$ cat src/rtl/multicycle_control_fsm.sv
// Main control unit of the multi-cycle CPU: sequences fetch/decode/execute/memory/writeback
// and drives the ALU opcode and operand muxes. Outputs are registered from the next state.
module multicycle_control_fsm #(
  parameter int RESET_STATE_CYCLES = 1
) (
  input  logic       clk,
  input  logic       rst_n,
  input  logic [5:0] op,
  input  logic [5:0] funct,
  input  logic       zero,
  output logic       iord,
  output logic       mem_write,
  output logic       ir_write,
  output logic       reg_dst,
  output logic       mem_to_reg,
  output logic       reg_write,
  output logic [1:0] alu_src_a,
  output logic [1:0] alu_src_b,
  output logic [1:0] pc_src,
  output logic       pc_en,
  output logic [3:0] alu_control,
  output logic       illegal_instr,
  output logic [3:0] state_out
);

  // state_out encoding follows the order states are listed: S_RST=0 ... ILLEGAL=13
  typedef enum logic [3:0] {
    S_RST      = 4'd0,
    S_FETCH    = 4'd1,
    S_DECODE   = 4'd2,
    S_MEMADR   = 4'd3,
    S_MEMRD    = 4'd4,
    S_MEMWB    = 4'd5,
    S_MEMWR    = 4'd6,
    S_EXECUTE  = 4'd7,
    S_ALUWB    = 4'd8,
    S_BRANCH   = 4'd9,
    S_ADDIEXEC = 4'd10,
    S_ADDIWB   = 4'd11,
    S_JUMP     = 4'd12,
    S_ILLEGAL  = 4'd13
  } state_t;

  localparam int CW = (RESET_STATE_CYCLES > 1) ? $clog2(RESET_STATE_CYCLES) : 1;

  state_t        state, nxt;
  logic [CW-1:0] rst_cnt;
  logic          rst_done;
  logic          pc_write, branch;
  logic          funct_ok, funct_shift;
  logic [3:0]    funct_alu;

  logic       d_iord, d_mem_write, d_ir_write, d_reg_dst, d_mem_to_reg, d_reg_write;
  logic       d_pc_write, d_branch, d_illegal;
  logic [1:0] d_src_a, d_src_b, d_pc_src;
  logic [3:0] d_alu;

  assign rst_done = (int'(rst_cnt) >= RESET_STATE_CYCLES - 1);

  always_comb begin
    funct_ok    = 1'b1;
    funct_shift = 1'b0;
    funct_alu   = 4'b0000;
    case (funct)
      6'b100000: funct_alu = 4'b0000;
      6'b100010: funct_alu = 4'b0001;
      6'b011000: funct_alu = 4'b0010;
      6'b011010: funct_alu = 4'b0011;
      6'b100110: funct_alu = 4'b0100;
      6'b100100: funct_alu = 4'b0101;
      6'b100101: funct_alu = 4'b0110;
      6'b101111: funct_alu = 4'b0111;
      6'b100111: funct_alu = 4'b1000;
      6'b101010: funct_alu = 4'b1001;
      6'b000000: begin funct_alu = 4'b1010; funct_shift = 1'b1; end
      6'b000010: begin funct_alu = 4'b1011; funct_shift = 1'b1; end
      6'b000011: begin funct_alu = 4'b1100; funct_shift = 1'b1; end
      default:   funct_ok = 1'b0;
    endcase
  end

  always_comb begin
    nxt = S_FETCH;
    case (state)
      S_RST:    nxt = rst_done ? S_FETCH : S_RST;
      S_FETCH:  nxt = S_DECODE;
      S_DECODE: begin
        case (op)
          6'b100011, 6'b101011: nxt = S_MEMADR;
          6'b000000:            nxt = S_EXECUTE;
          6'b000100:            nxt = S_BRANCH;
          6'b001000:            nxt = S_ADDIEXEC;
          6'b000010:            nxt = S_JUMP;
          default:              nxt = S_ILLEGAL;
        endcase
      end
      S_MEMADR:   nxt = (op == 6'b100011) ? S_MEMRD : S_MEMWR;
      S_MEMRD:    nxt = S_MEMWB;
      S_EXECUTE:  nxt = funct_ok ? S_ALUWB : S_ILLEGAL;
      S_ADDIEXEC: nxt = S_ADDIWB;
      default:    nxt = S_FETCH;
    endcase
  end

  // Moore decode of the state being entered, so the registers hold this state's outputs
  always_comb begin
    d_iord = 1'b0; d_mem_write = 1'b0; d_ir_write = 1'b0; d_reg_dst = 1'b0;
    d_mem_to_reg = 1'b0; d_reg_write = 1'b0; d_pc_write = 1'b0; d_branch = 1'b0;
    d_illegal = 1'b0; d_src_a = 2'b00; d_src_b = 2'b00; d_pc_src = 2'b00; d_alu = 4'b0000;
    case (nxt)
      S_FETCH:    begin d_ir_write = 1'b1; d_src_b = 2'b01; d_pc_write = 1'b1; end
      S_DECODE:   d_src_b = 2'b11;
      S_MEMADR:   begin d_src_a = 2'b01; d_src_b = 2'b10; end
      S_MEMRD:    d_iord = 1'b1;
      S_MEMWB:    begin d_mem_to_reg = 1'b1; d_reg_write = 1'b1; end
      S_MEMWR:    begin d_iord = 1'b1; d_mem_write = 1'b1; end
      S_EXECUTE:  begin d_alu = funct_alu; d_src_a = funct_shift ? 2'b10 : 2'b01; end
      S_ALUWB:    begin d_reg_dst = 1'b1; d_reg_write = 1'b1; end
      S_BRANCH:   begin d_src_a = 2'b01; d_alu = 4'b0001; d_pc_src = 2'b01; d_branch = 1'b1; end
      S_ADDIEXEC: begin d_src_a = 2'b01; d_src_b = 2'b10; end
      S_ADDIWB:   d_reg_write = 1'b1;
      S_JUMP:     begin d_pc_src = 2'b10; d_pc_write = 1'b1; end
      S_ILLEGAL:  d_illegal = 1'b1;
      default:    ;
    endcase
  end

  always_ff @(posedge clk or negedge rst_n) begin
    if (!rst_n) begin
      state <= S_RST; rst_cnt <= '0;
      iord <= 1'b0; mem_write <= 1'b0; ir_write <= 1'b0; reg_dst <= 1'b0;
      mem_to_reg <= 1'b0; reg_write <= 1'b0; pc_write <= 1'b0; branch <= 1'b0;
      illegal_instr <= 1'b0; alu_src_a <= 2'b00; alu_src_b <= 2'b00;
      pc_src <= 2'b00; alu_control <= 4'b0000;
    end else begin
      state   <= nxt;
      rst_cnt <= (state == S_RST && !rst_done) ? rst_cnt + CW'(1) : '0;
      iord <= d_iord; mem_write <= d_mem_write; ir_write <= d_ir_write; reg_dst <= d_reg_dst;
      mem_to_reg <= d_mem_to_reg; reg_write <= d_reg_write; pc_write <= d_pc_write;
      branch <= d_branch; illegal_instr <= d_illegal; alu_src_a <= d_src_a;
      alu_src_b <= d_src_b; pc_src <= d_pc_src; alu_control <= d_alu;
    end
  end

  assign pc_en     = pc_write | (branch & zero);
  assign state_out = state;

endmodule

$ cat config.mk
export PLATFORM = asap7
export DESIGN_NAME = multicycle_control_fsm
export DESIGN_NICKNAME = d
export VERILOG_FILES = /design/src/rtl/multicycle_control_fsm.sv
export SDC_FILE = /design/constraint.sdc
export NUM_CORES = 1
export LEC_CHECK = 0
export ABC_AREA = 1
export BUFFER_PORTS_ARGS = -buffer_cell BUFx2_ASAP7_75t_R
export CORE_MARGIN = 1
export CORE_UTILIZATION = 40
export CORNER = BC
export DETAILED_ROUTE_END_ITERATION = 8
export PLACE_DENSITY = 0.7
export RECOVER_POWER = 50
export SKIP_LAST_GASP = 1
export SLEW_MARGIN = 30
export SYNTH_ARGS = -nofsm -noshare
export SYNTH_HDL_FRONTEND = slang
export SYNTH_SLANG_ARGS = --single-unit
$ cat constraint.sdc
# times in ps, capacitances in fF
create_clock -name clk -period 357 [get_ports clk]
set_clock_uncertainty 20 [all_clocks]
set_input_delay 107.1 -clock clk [delete_from_list [all_inputs] [get_ports clk]]
set_output_delay 107.1 -clock clk [all_outputs]
set_load 5 [all_outputs]
==> results.sh, run 1 <==
export IMPL_status="completed"
export IMPL_crit_chain="BUFx2 -> INVx4 -> NAND2x1 -> NOR3x1 -> NOR3x2 -> NAND2x2 -> OAI21x1 -> NAND2x2 -> NOR2x2 -> OR2x6"
export IMPL_insertion_delay_ps=34
export IMPL_postRouteAntennaNets=0
export IMPL_drc=0
export IMPL_syn_area_per_cell_sq_um=0.1315
export IMPL_drive_above_1_share_pct=34.03
export IMPL_cts_resized=0
export IMPL_synth_cells=181
export IMPL_worst_path_max_delay_cell="NAND2x1"
export IMPL_io_buffers=36
export IMPL_drt_iter0_drc=17
export IMPL_place_area_sq_um=28.62
export IMPL_finalPower_mw=0.5122
export IMPL_slew_violations=0
export IMPL_post_dp_hpwl_microns=304.7
export IMPL_crit_arrival_ps=280
export IMPL_place_congestion=0.4916
export IMPL_crit_top_cell="NAND2x2"
export IMPL_irDropWorstVdd_v=0.003712
export IMPL_startpoint_type="input port"
export IMPL_synth_area_leaders="DFFASRHQNx1 35%, NOR2x1 9.9%, NAND2x2 7.3%"
export IMPL_dr_pass1_iters=2
export IMPL_first_global_vias=1469
export IMPL_maxCapViolCount=0
export IMPL_overflow=0
export IMPL_cts_num_sinks=22
export IMPL_die_area_sq_um=94.38
export IMPL_min_from="state_out[2]"
export IMPL_dieHeight_microns=9.715
export IMPL_coreArea_sq_um=57.97
export IMPL_num_vias=1467
export IMPL_worstSetupEndpointType="flip-flop"
export IMPL_grt_pass1_wl_microns=603
export IMPL_path_class="input port to flip-flop"
export IMPL_hold_buffers=0
export IMPL_htreeDepth=1
export IMPL_synth_top_area_share_pct=35.03
export IMPL_path_clk_slew_ps=25
export IMPL_p_per_area_nw_per_um2=17910
export IMPL_dieWidth_microns=9.715
export IMPL_p_leak_nw=14.01
export IMPL_yosys_warnings=1
export IMPL_final_common_cell="BUFx2"
export IMPL_crit_end="pc_write"
export IMPL_worstReg2RegStart="state_out[3]"
export IMPL_cts_root_buf="BUFx2"
export IMPL_maxSlewHeadroom_pct=79.05
export IMPL_clk_path_buf_depth=2
export IMPL_layout_common_cells="39 x BUFx2, 33 x INVx1, 29 x NOR2x1"
export IMPL_crit_start="funct[4]"
export IMPL_start_util_pct=41.07
export IMPL_area_growth_pct=20.09
export IMPL_wl_per_cell_microns=1.136
export IMPL_hold_violations=0
export IMPL_grt_setup_unrepaired="no"
export IMPL_viasPerCell=4.990
export IMPL_synth_yosys_seq_area_share_pct=35.03
export IMPL_synth_cell_types=27
export IMPL_post_place_cells=291
export IMPL_syn_area_sq_um=23.81
export IMPL_num_rows=28
export IMPL_critPathMaxStageDelay_ps=27
export IMPL_cts_tree="built"
export IMPL_synth_seq_cells=22
export IMPL_cp_required_ps=358
export IMPL_final_nets=255
export IMPL_final_setup_tns_ps=0
export IMPL_setup_viol_count_final=0
export IMPL_min_period_ps=278.5
export IMPL_r2r_end="alu_control[0]"
export IMPL_yosysTopAreaCell="DFFASRHQNx1"
export IMPL_fin_area_sq_um=28.59
export IMPL_io_pins=37
export IMPL_postCtsSetupRepairBufs=0
export IMPL_min_period_over_period_pct=78.02
export IMPL_grt_max_degree=23
export IMPL_crit_fanout=5
export IMPL_finalNonFillerCells=294
export IMPL_r2r_slack_ps=113
export IMPL_numCtsBuffers=3
export IMPL_grt_use_total_pct=4.784
export IMPL_rr_worst_depth=8
export IMPL_fillers=302
export IMPL_ys_async_sr_fraction_pct=100.0
export IMPL_hold_path_class="flip-flop to flip-flop"
export IMPL_drt_wl_total_microns=334
export IMPL_clock_fmax_mhz=3590
export IMPL_n_antenna_cell=0
export IMPL_worst_pin_slew_ps=67.02
export IMPL_synthFlopType="DFFASRHQNx1"
## metal layers
layer  track usage (%)  vias to the layer above  wire [microns]
M7                   0                        -               0
M6                   0                        0               0
M5               3.078                        0              24
M4              0.5905                       23              13
M3               9.968                       57             175
M2               9.653                      756             120
M1                   -                      631               -
## cells in the mapped netlist (2+ instances only)
master	instances
OR2x6	2
AND3x1	4
INVx2	10
NOR2x1	27
OA21x2	4
NOR2x2	10
NAND2x1	11
NOR3x1	5
OAI21x1	9
INVx1	32
NAND3x1	7
AO21x1	2
INVx3	4
AOI21x1	7
BUFx6f	2
DFFASRHQNx1	22
AND2x2	2
NAND2x2	12
## where the power goes
group	total, mW	switching, mW	leakage [nW]	internal [mW]
registers	0.135	0.0180	2.35	0.117
logic	0.340	0.223	11.5	0.118
clock network	0.0372	0.0257	0.130	0.0115
## worst max-delay path: cells and delay by family
kind | cells | cell delay [ps]
buffers and inverters | 2 | 24
AND/OR/NAND/NOR | 7 | 119
AO/OA/AOI/OAI | 1 | 26
## how the worst min path moves through the flow
stage / endpoint / slack, ps / depth (start not counted)
floorplan: iord / 43 / 2
global placement: iord / 47 / 3
detailed placement: iord / 46 / 2
CTS: iord / 47 / 2
global route: iord / 51 / 2
finish: iord / 48 / 2
## logic make-up (layout without fill, tap and decap cells)
logic type             count (synthesis)  after routing  synth area share (%)
buffers and inverters                 50             86                 11.45
DFF                                   22             22                 35.03
and+or+nand+nor                       84             84                 41.70
AOI/OAI and AO/OA                     24             24                 11.64
other                                  1             22                0.1837
## metrics by stage
stage               worst slack, ps  hold WS (ps)  utilization (%)
floorplan                     76.32         42.65                -
global route                  68.35         51.33            49.32
CTS                           79.43         46.52            49.75
finish                        78.47         48.23            49.32
detailed placement            54.36         46.35            49.37
global placement              55.75         46.60            49.37
## layout make-up
class                      instances  area (sq um)  area share (%)
clock buffer                       3        0.2187          0.7649
inverter                          47         2.347           8.210
multi-input combinational        108         12.47           43.60
sequential                        22         8.340           29.17
tap                               56         1.633           5.711
tie                               22        0.9623           3.366
timing repair buffer              36         2.624           9.179
Note: power is estimated with default switching activity, not from simulation.
==> inputs of run 2 (changes only) <==
==> constraint.sdc (replaced) <==
# times in ps, capacitances in fF
create_clock -name clk -period 290 [get_ports clk]
set_clock_uncertainty 20 [all_clocks]
set_input_delay 87 -clock clk [delete_from_list [all_inputs] [get_ports clk]]
set_output_delay 87 -clock clk [all_outputs]
set_load 5 [all_outputs]
==> run 2 against run 1 <==
Global-route usage about the same. Flip-flop and latch count stayed put. Sequential share of layout area increased by 0.060 points. Routed wire length decreased by 0.30%. Critical endpoint is now alu_src_a[0]. Largest power group unchanged.
==> results.sh, run 2 (same netlist as run 1, synthesis figures left out) <==
export IMPL_status="completed"
export IMPL_num_rows=28
export IMPL_coreArea_sq_um=57.97
export IMPL_critical_path_top_delay_family="simple AND/OR/NAND/NOR gates"
export IMPL_wl_m4_microns=16
export IMPL_die_area_sq_um=94.38
export IMPL_power_internal_mw=0.3027
export IMPL_grt_setup_unrepaired="no"
export IMPL_num_vias=1480
export IMPL_post_dp_hpwl_microns=305.7
export IMPL_final_common_cell="BUFx2"
export IMPL_overflow=0
export IMPL_hold_violations=0
export IMPL_clk_path_buf_depth=2
export IMPL_postCtsSetupRepairBufs=0
export IMPL_cts_num_sinks=22
export IMPL_dieWidth_microns=9.715
export IMPL_insertion_delay_ps=34
export IMPL_worstSetupEndpointType="flip-flop"
export IMPL_pre_cts_ws_ps=7.495
export IMPL_drt_wl_total_microns=333
export IMPL_first_global_vias=1502
export IMPL_post_place_cells=291
export IMPL_startpoint_type="input port"
export IMPL_min_period_ps=262.5
export IMPL_netSwitchingPower_mw=0.3279
export IMPL_grt_max_degree=23
export IMPL_min_period_over_period_pct=90.51
export IMPL_worst_path_max_delay_cell="NAND2x1"
export IMPL_grt_pass1_wl_microns=602
export IMPL_fillers=322
export IMPL_viasPerCell=5.034
export IMPL_final_nets=255
export IMPL_drc=0
export IMPL_place_congestion=0.4925
export IMPL_r2r_slack_ps=45
export IMPL_cts_root_buf="BUFx2"
export IMPL_finalPower_mw=0.6306
export IMPL_dr_pass1_iters=2
export IMPL_crit_top_cell="NAND2x1"
export IMPL_hold_slack_ps=36.10
export IMPL_multiInputGateArea_sq_um=12.41
export IMPL_path_class="input port to flip-flop"
export IMPL_finalCoreUtilization_pct=49.22
export IMPL_maxSlewHeadroom_pct=78.14
export IMPL_cts_resized=0
export IMPL_place_area_sq_um=28.62
export IMPL_switching_share_pct=52.00
export IMPL_p_per_area_nw_per_um2=22100
export IMPL_p_seq_share_pct=26.4
export IMPL_postRouteAntennaNets=0
export IMPL_io_pins=37
export IMPL_area_growth_pct=19.84
export IMPL_hold_path_class="input port to asynchronous set/reset pin"
export IMPL_p_comb_share_pct=66.4
export IMPL_start_util_pct=41.07
export IMPL_finalNonFillerCells=294
export IMPL_htreeDepth=1
export IMPL_cp_required_ps=290
export IMPL_layout_common_cells="39 x BUFx2, 33 x INVx1, 29 x NOR2x1"
export IMPL_grt_use_total_pct=4.761
export IMPL_irDropWorstVdd_v=0.004575
export IMPL_dieHeight_microns=9.715
export IMPL_fin_area_sq_um=28.53
export IMPL_numCtsBuffers=3
export IMPL_path_clk_slew_ps=25
export IMPL_dr_wl_m3_microns=174
export IMPL_drt_iter0_drc=9
export IMPL_p_leak_nw=13.96
export IMPL_clock_fmax_mhz=3810
export IMPL_wl_m2_microns=119
export IMPL_n_antenna_cell=0
export IMPL_crit_arrival_ps=263
export IMPL_setup_viol_count_final=0
export IMPL_crit_chain="BUFx2 -> INVx4 -> NAND2x1 -> NOR3x1 -> NOR3x2 -> NAND2x1 -> OAI21x1 -> AND2x2 -> NAND2x2 -> NAND3x1"
export IMPL_cp_num_buf_inv=2
export IMPL_drive_above_1_share_pct=33.61
export IMPL_final_setup_tns_ps=0
export IMPL_crit_fanout=5
export IMPL_hold_buffers=0
export IMPL_critPathMaxStageDelay_ps=27
export IMPL_maxCapViolCount=0
export IMPL_wl_per_cell_microns=1.133
export IMPL_power_frac_clock_pct=7.3
export IMPL_cts_tree="built"
export IMPL_io_buffers=36
export IMPL_regArea_sq_um=8.340
export IMPL_setup_ws_ps=27.52
export IMPL_worst_pin_slew_ps=69.96
export IMPL_slew_violations=0
export IMPL_highest_layer="M5"
-- run 2: worst register-to-register path: cells and delay by family, from the launching register on --
kind	cells	stage delay [ps]
and+or+nand+nor	4	73
AOI/OAI and AO/OA	3	62
DFF	1	58
buffers and inverters	1	19
-- run 2: path summary, 6_finish.rpt --
| check | from | to | cells past startpoint |
|---|---|---|---|
| max | funct[4] | alu_src_a[0] | 10 |
| min | rst_n | mem_write | 1 |
| max reg2reg | state_out[3] | alu_control[0] | 8 |
| min reg2reg | state_out[2] | iord | 2 |
| max in group asynchronous | rst_n | alu_control[0] | 1 |
| min in group clk | state_out[2] | iord | 2 |
-- run 2: metal layers --
metal	track usage, %	up-vias
M1	-	631
M2	9.421	769
M3	10.16	57
M4	0.6326	23
M5	2.902	0
M6	0	0
M7	0	-
-- run 2: layout make-up --
cell class / instances / share of cell area (%)
clock buffers: 3 / 0.7665
repair buffers: 36 / 9.198
well taps: 56 / 5.723
inverters: 47 / 8.227
tie cells: 22 / 3.373
flip-flops and latches: 22 / 29.23
multi-input cells: 108 / 43.48
-- run 2: power groups by stage --
stage,Clock (mW),Sequential [mW],Combinational [mW]
final,0.0459,0.166,0.418
after global routing,0.0501,0.168,0.437
after CTS,0.0467,0.167,0.431
after detailed placement,0,0.171,0.431
after global placement,0,0.170,0.429
after floorplan,0,0.169,0.363
==> inputs of run 3 (changes only) <==
--- a/config.mk
+++ b/config.mk
@@ -5,13 +5,13 @@
 export SDC_FILE = /design/constraint.sdc
 export NUM_CORES = 1
 export LEC_CHECK = 0
-export ABC_AREA = 1
+export ABC_CLOCK_PERIOD_IN_PS = 290
 export BUFFER_PORTS_ARGS = -buffer_cell BUFx2_ASAP7_75t_R
 export CORE_MARGIN = 1
-export CORE_UTILIZATION = 40
+export CORE_UTILIZATION = 25
 export CORNER = BC
 export DETAILED_ROUTE_END_ITERATION = 8
-export PLACE_DENSITY = 0.7
+export PLACE_DENSITY = 0.53
 export RECOVER_POWER = 50
 export SKIP_LAST_GASP = 1
 export SLEW_MARGIN = 30
==> run 3 against run 2 <==
Routed wire length grew 23%. Global-route usage shrank 0.75 points. Sequential share of layout area rose by 1.6 points. Flip-flop and latch count stayed put. Area after synthesis shrank 9.6%. Via count is 12% higher. First-iteration DRC count grew to 2.7 times the previous value. Combinational power is 5.3% lower. Worst hold slack improved by 3.1 ps. Sequential power increased by 4%. Power fell by 2.5%. Final cell count increased by 2.4%. Critical path type is now flip-flop to primary output.
==> results.sh, run 3 <==
export IMPL_postRouteAntennaNets=0
export IMPL_crit_fanout=7
export IMPL_p_leak_nw=13.22
export IMPL_p_seq_share_pct=28.1
export IMPL_cp_required_ps=183
export IMPL_hold_path_class="input port to asynchronous set/reset pin"
export IMPL_drt_wl_total_microns=411
export IMPL_io_buffers=36
export IMPL_post_place_cells=298
export IMPL_layout_common_cells="39 x BUFx2, 33 x INVx1, 22 x DFFASRHQNx1, 22 x TIEHIx1, 16 x OR3x1"
export IMPL_place_congestion=0.5103
export IMPL_overflow=0
export IMPL_syn_area_sq_um=21.54
export IMPL_area_growth_pct=25.66
export IMPL_post_dp_hpwl_microns=337.1
export IMPL_first_global_vias=1540
export IMPL_htreeDepth=1
export IMPL_p_comb_share_pct=64.4
export IMPL_slew_violations=0
export IMPL_hold_violations=0
export IMPL_power_internal_mw=0.3214
export IMPL_yosys_warnings=1
export IMPL_coreArea_sq_um=84.77
export IMPL_dr_pass1_iters=2
export IMPL_final_nets=250
export IMPL_synth_seq_cells=22
export IMPL_synthFlopType="DFFASRHQNx1"
export IMPL_viasPerCell=5.488
export IMPL_clk_path_buf_depth=2
export IMPL_drive_above_1_share_pct=34.33
export IMPL_worst_pin_slew_ps=71.18
export IMPL_synth_area_leaders="DFFASRHQNx1 39%, INVx1 6.5%, OR3x1 6.5%"
export IMPL_num_rows=34
export IMPL_syn_area_per_cell_sq_um=0.1245
export IMPL_grt_max_degree=23
export IMPL_setup_viol_count_final=0
export IMPL_power_frac_clock_pct=7.5
export IMPL_yosysTopAreaCell="DFFASRHQNx1"
export IMPL_finalNonFillerCells=301
export IMPL_worstSetupEndpointType="primary output"
export IMPL_io_pins=37
export IMPL_num_vias=1652
export IMPL_grt_use_total_pct=4.007
export IMPL_yosysMostFrequentCell="INVx1"
export IMPL_r2r_end="reg_write"
export IMPL_postCtsSetupRepairBufs=0
export IMPL_start_util_pct=25.40
export IMPL_maxCapViolCount=0
export IMPL_dieHeight_microns=11.28
export IMPL_setup_ws_ps=29.96
export IMPL_switching_share_pct=47.74
export IMPL_clock_fmax_mhz=3846
export IMPL_grt_setup_unrepaired="no"
export IMPL_pre_cts_ws_ps=3.240
export IMPL_n_antenna_cell=0
export IMPL_cts_num_sinks=22
export IMPL_startpoint_type="flip-flop"
export IMPL_maxSlewHeadroom_pct=77.75
export IMPL_dieWidth_microns=11.28
export IMPL_min_period_over_period_pct=89.67
export IMPL_r2r_slack_ps=31
export IMPL_cts_tree="built"
export IMPL_ys_async_sr_fraction_pct=100.0
export IMPL_cts_root_buf="BUFx2"
export IMPL_status="completed"
export IMPL_worstReg2RegStart="state_out[0]"
export IMPL_grt_pass1_wl_microns=677
export IMPL_crit_arrival_ps=153
export IMPL_synth_cells=173
export IMPL_synth_top_area_share_pct=38.73
export IMPL_drt_iter0_drc=24
export IMPL_path_clk_slew_ps=25
export IMPL_synth_yosys_seq_area_share_pct=38.73
export IMPL_rr_worst_depth=7
export IMPL_irDropWorstVdd_v=0.004632
export IMPL_hold_buffers=0
export IMPL_p_per_area_nw_per_um2=22730
export IMPL_numCtsBuffers=3
export IMPL_ys_top_cells_by_count="32 x INVx1, 22 x DFFASRHQNx1, 16 x OR3x1"
export IMPL_die_area_sq_um=127.3
export IMPL_final_common_cell="BUFx2"
export IMPL_path_class="flip-flop to primary output"
export IMPL_netSwitchingPower_mw=0.2936
export IMPL_insertion_delay_ps=35
export IMPL_final_setup_tns_ps=0
export IMPL_drc=0
export IMPL_synth_cell_types=35
export IMPL_wl_per_cell_microns=1.365
export IMPL_cts_resized=0
export IMPL_min_period_ps=260.0
-- run 3: logic make-up (layout without fill, tap and decap cells) --
kind of cell	count (synthesis)	after routing	share of synthesized area (%)
and+or+nand+nor	65	65	29.18
buffers and inverters	49	88	13.41
AOI/OAI and AO/OA	33	33	16.32
DFF	22	22	38.73
xor gates and xnor gates	2	2	1.557
adders and majority gates	1	1	0.6093
other	1	22	0.2031
-- run 3: metal layers --
layer	part of all wire [%]	routed length, microns	GRT usage, %
M6	0	0	0
M3	50	204	8.304
M5	3.9	16	1.340
M7	0	0	0
M2	38	157	8.646
M4	8.0	33	1.162
-- run 3: area by class of cell --
class                           count  area [sq um]
Sequential cell                    22         8.340
Fill cell                         465         57.71
Inverter                           38         1.779
Tap cell                           68         1.983
Timing Repair Buffer               47         3.587
Tie cell                           22        0.9623
Clock buffer                        3        0.2187
Multi-Input combinational cell    101         10.19
-- run 3: power groups by stage --
stage	registers, mW	clock network [mW]	logic (mW)
3_5_place_dp	0.176	0	0.404
3_3_place_gp	0.177	0	0.403
6_report	0.173	0.0462	0.396
2_1_floorplan	0.161	0	0.350
5_1_grt	0.175	0.0506	0.415
4_1_cts	0.173	0.0479	0.405
-- run 3: critical path, cell delays in order, from the launching register on --
cell and delay [ps]:
DFFASRHQNx1 61, INVx1 30, BUFx2 26
-- run 3: worst max-delay path by stage --
| stage | start | end | slack, ps |
|---|---|---|---|
| floorplan | funct[3] | alu_src_a[0] | 14 |
| global placement | op[1] | reg_write | 5 |
| detailed placement | op[3] | alu_control[2] | 3 |
| CTS | state_out[2] | state_out[2] | 39 |
| global route | state_out[0] | state_out[0] | 25 |
| finish | state_out[0] | state_out[0] | 30 |
-- run 3: per-stage QoR --
| stage | utilization (%) | area, sq um | hold slack [ps] | power [mW] |
|---|---|---|---|---|
| 2_1_floorplan | - | 22.45 | 36.16 | 0.5114 |
| 3_3_place_gp | 31.77 | 26.93 | 45.54 | 0.5801 |
| 3_5_place_dp | 31.77 | 26.93 | 44.22 | 0.5805 |
| 4_1_cts | 32.03 | 27.15 | 39.55 | 0.6264 |
| 5_1_grt | 31.92 | 27.06 | 39.10 | 0.6409 |
| 6_report | 31.92 | 27.06 | 39.16 | 0.6151 |
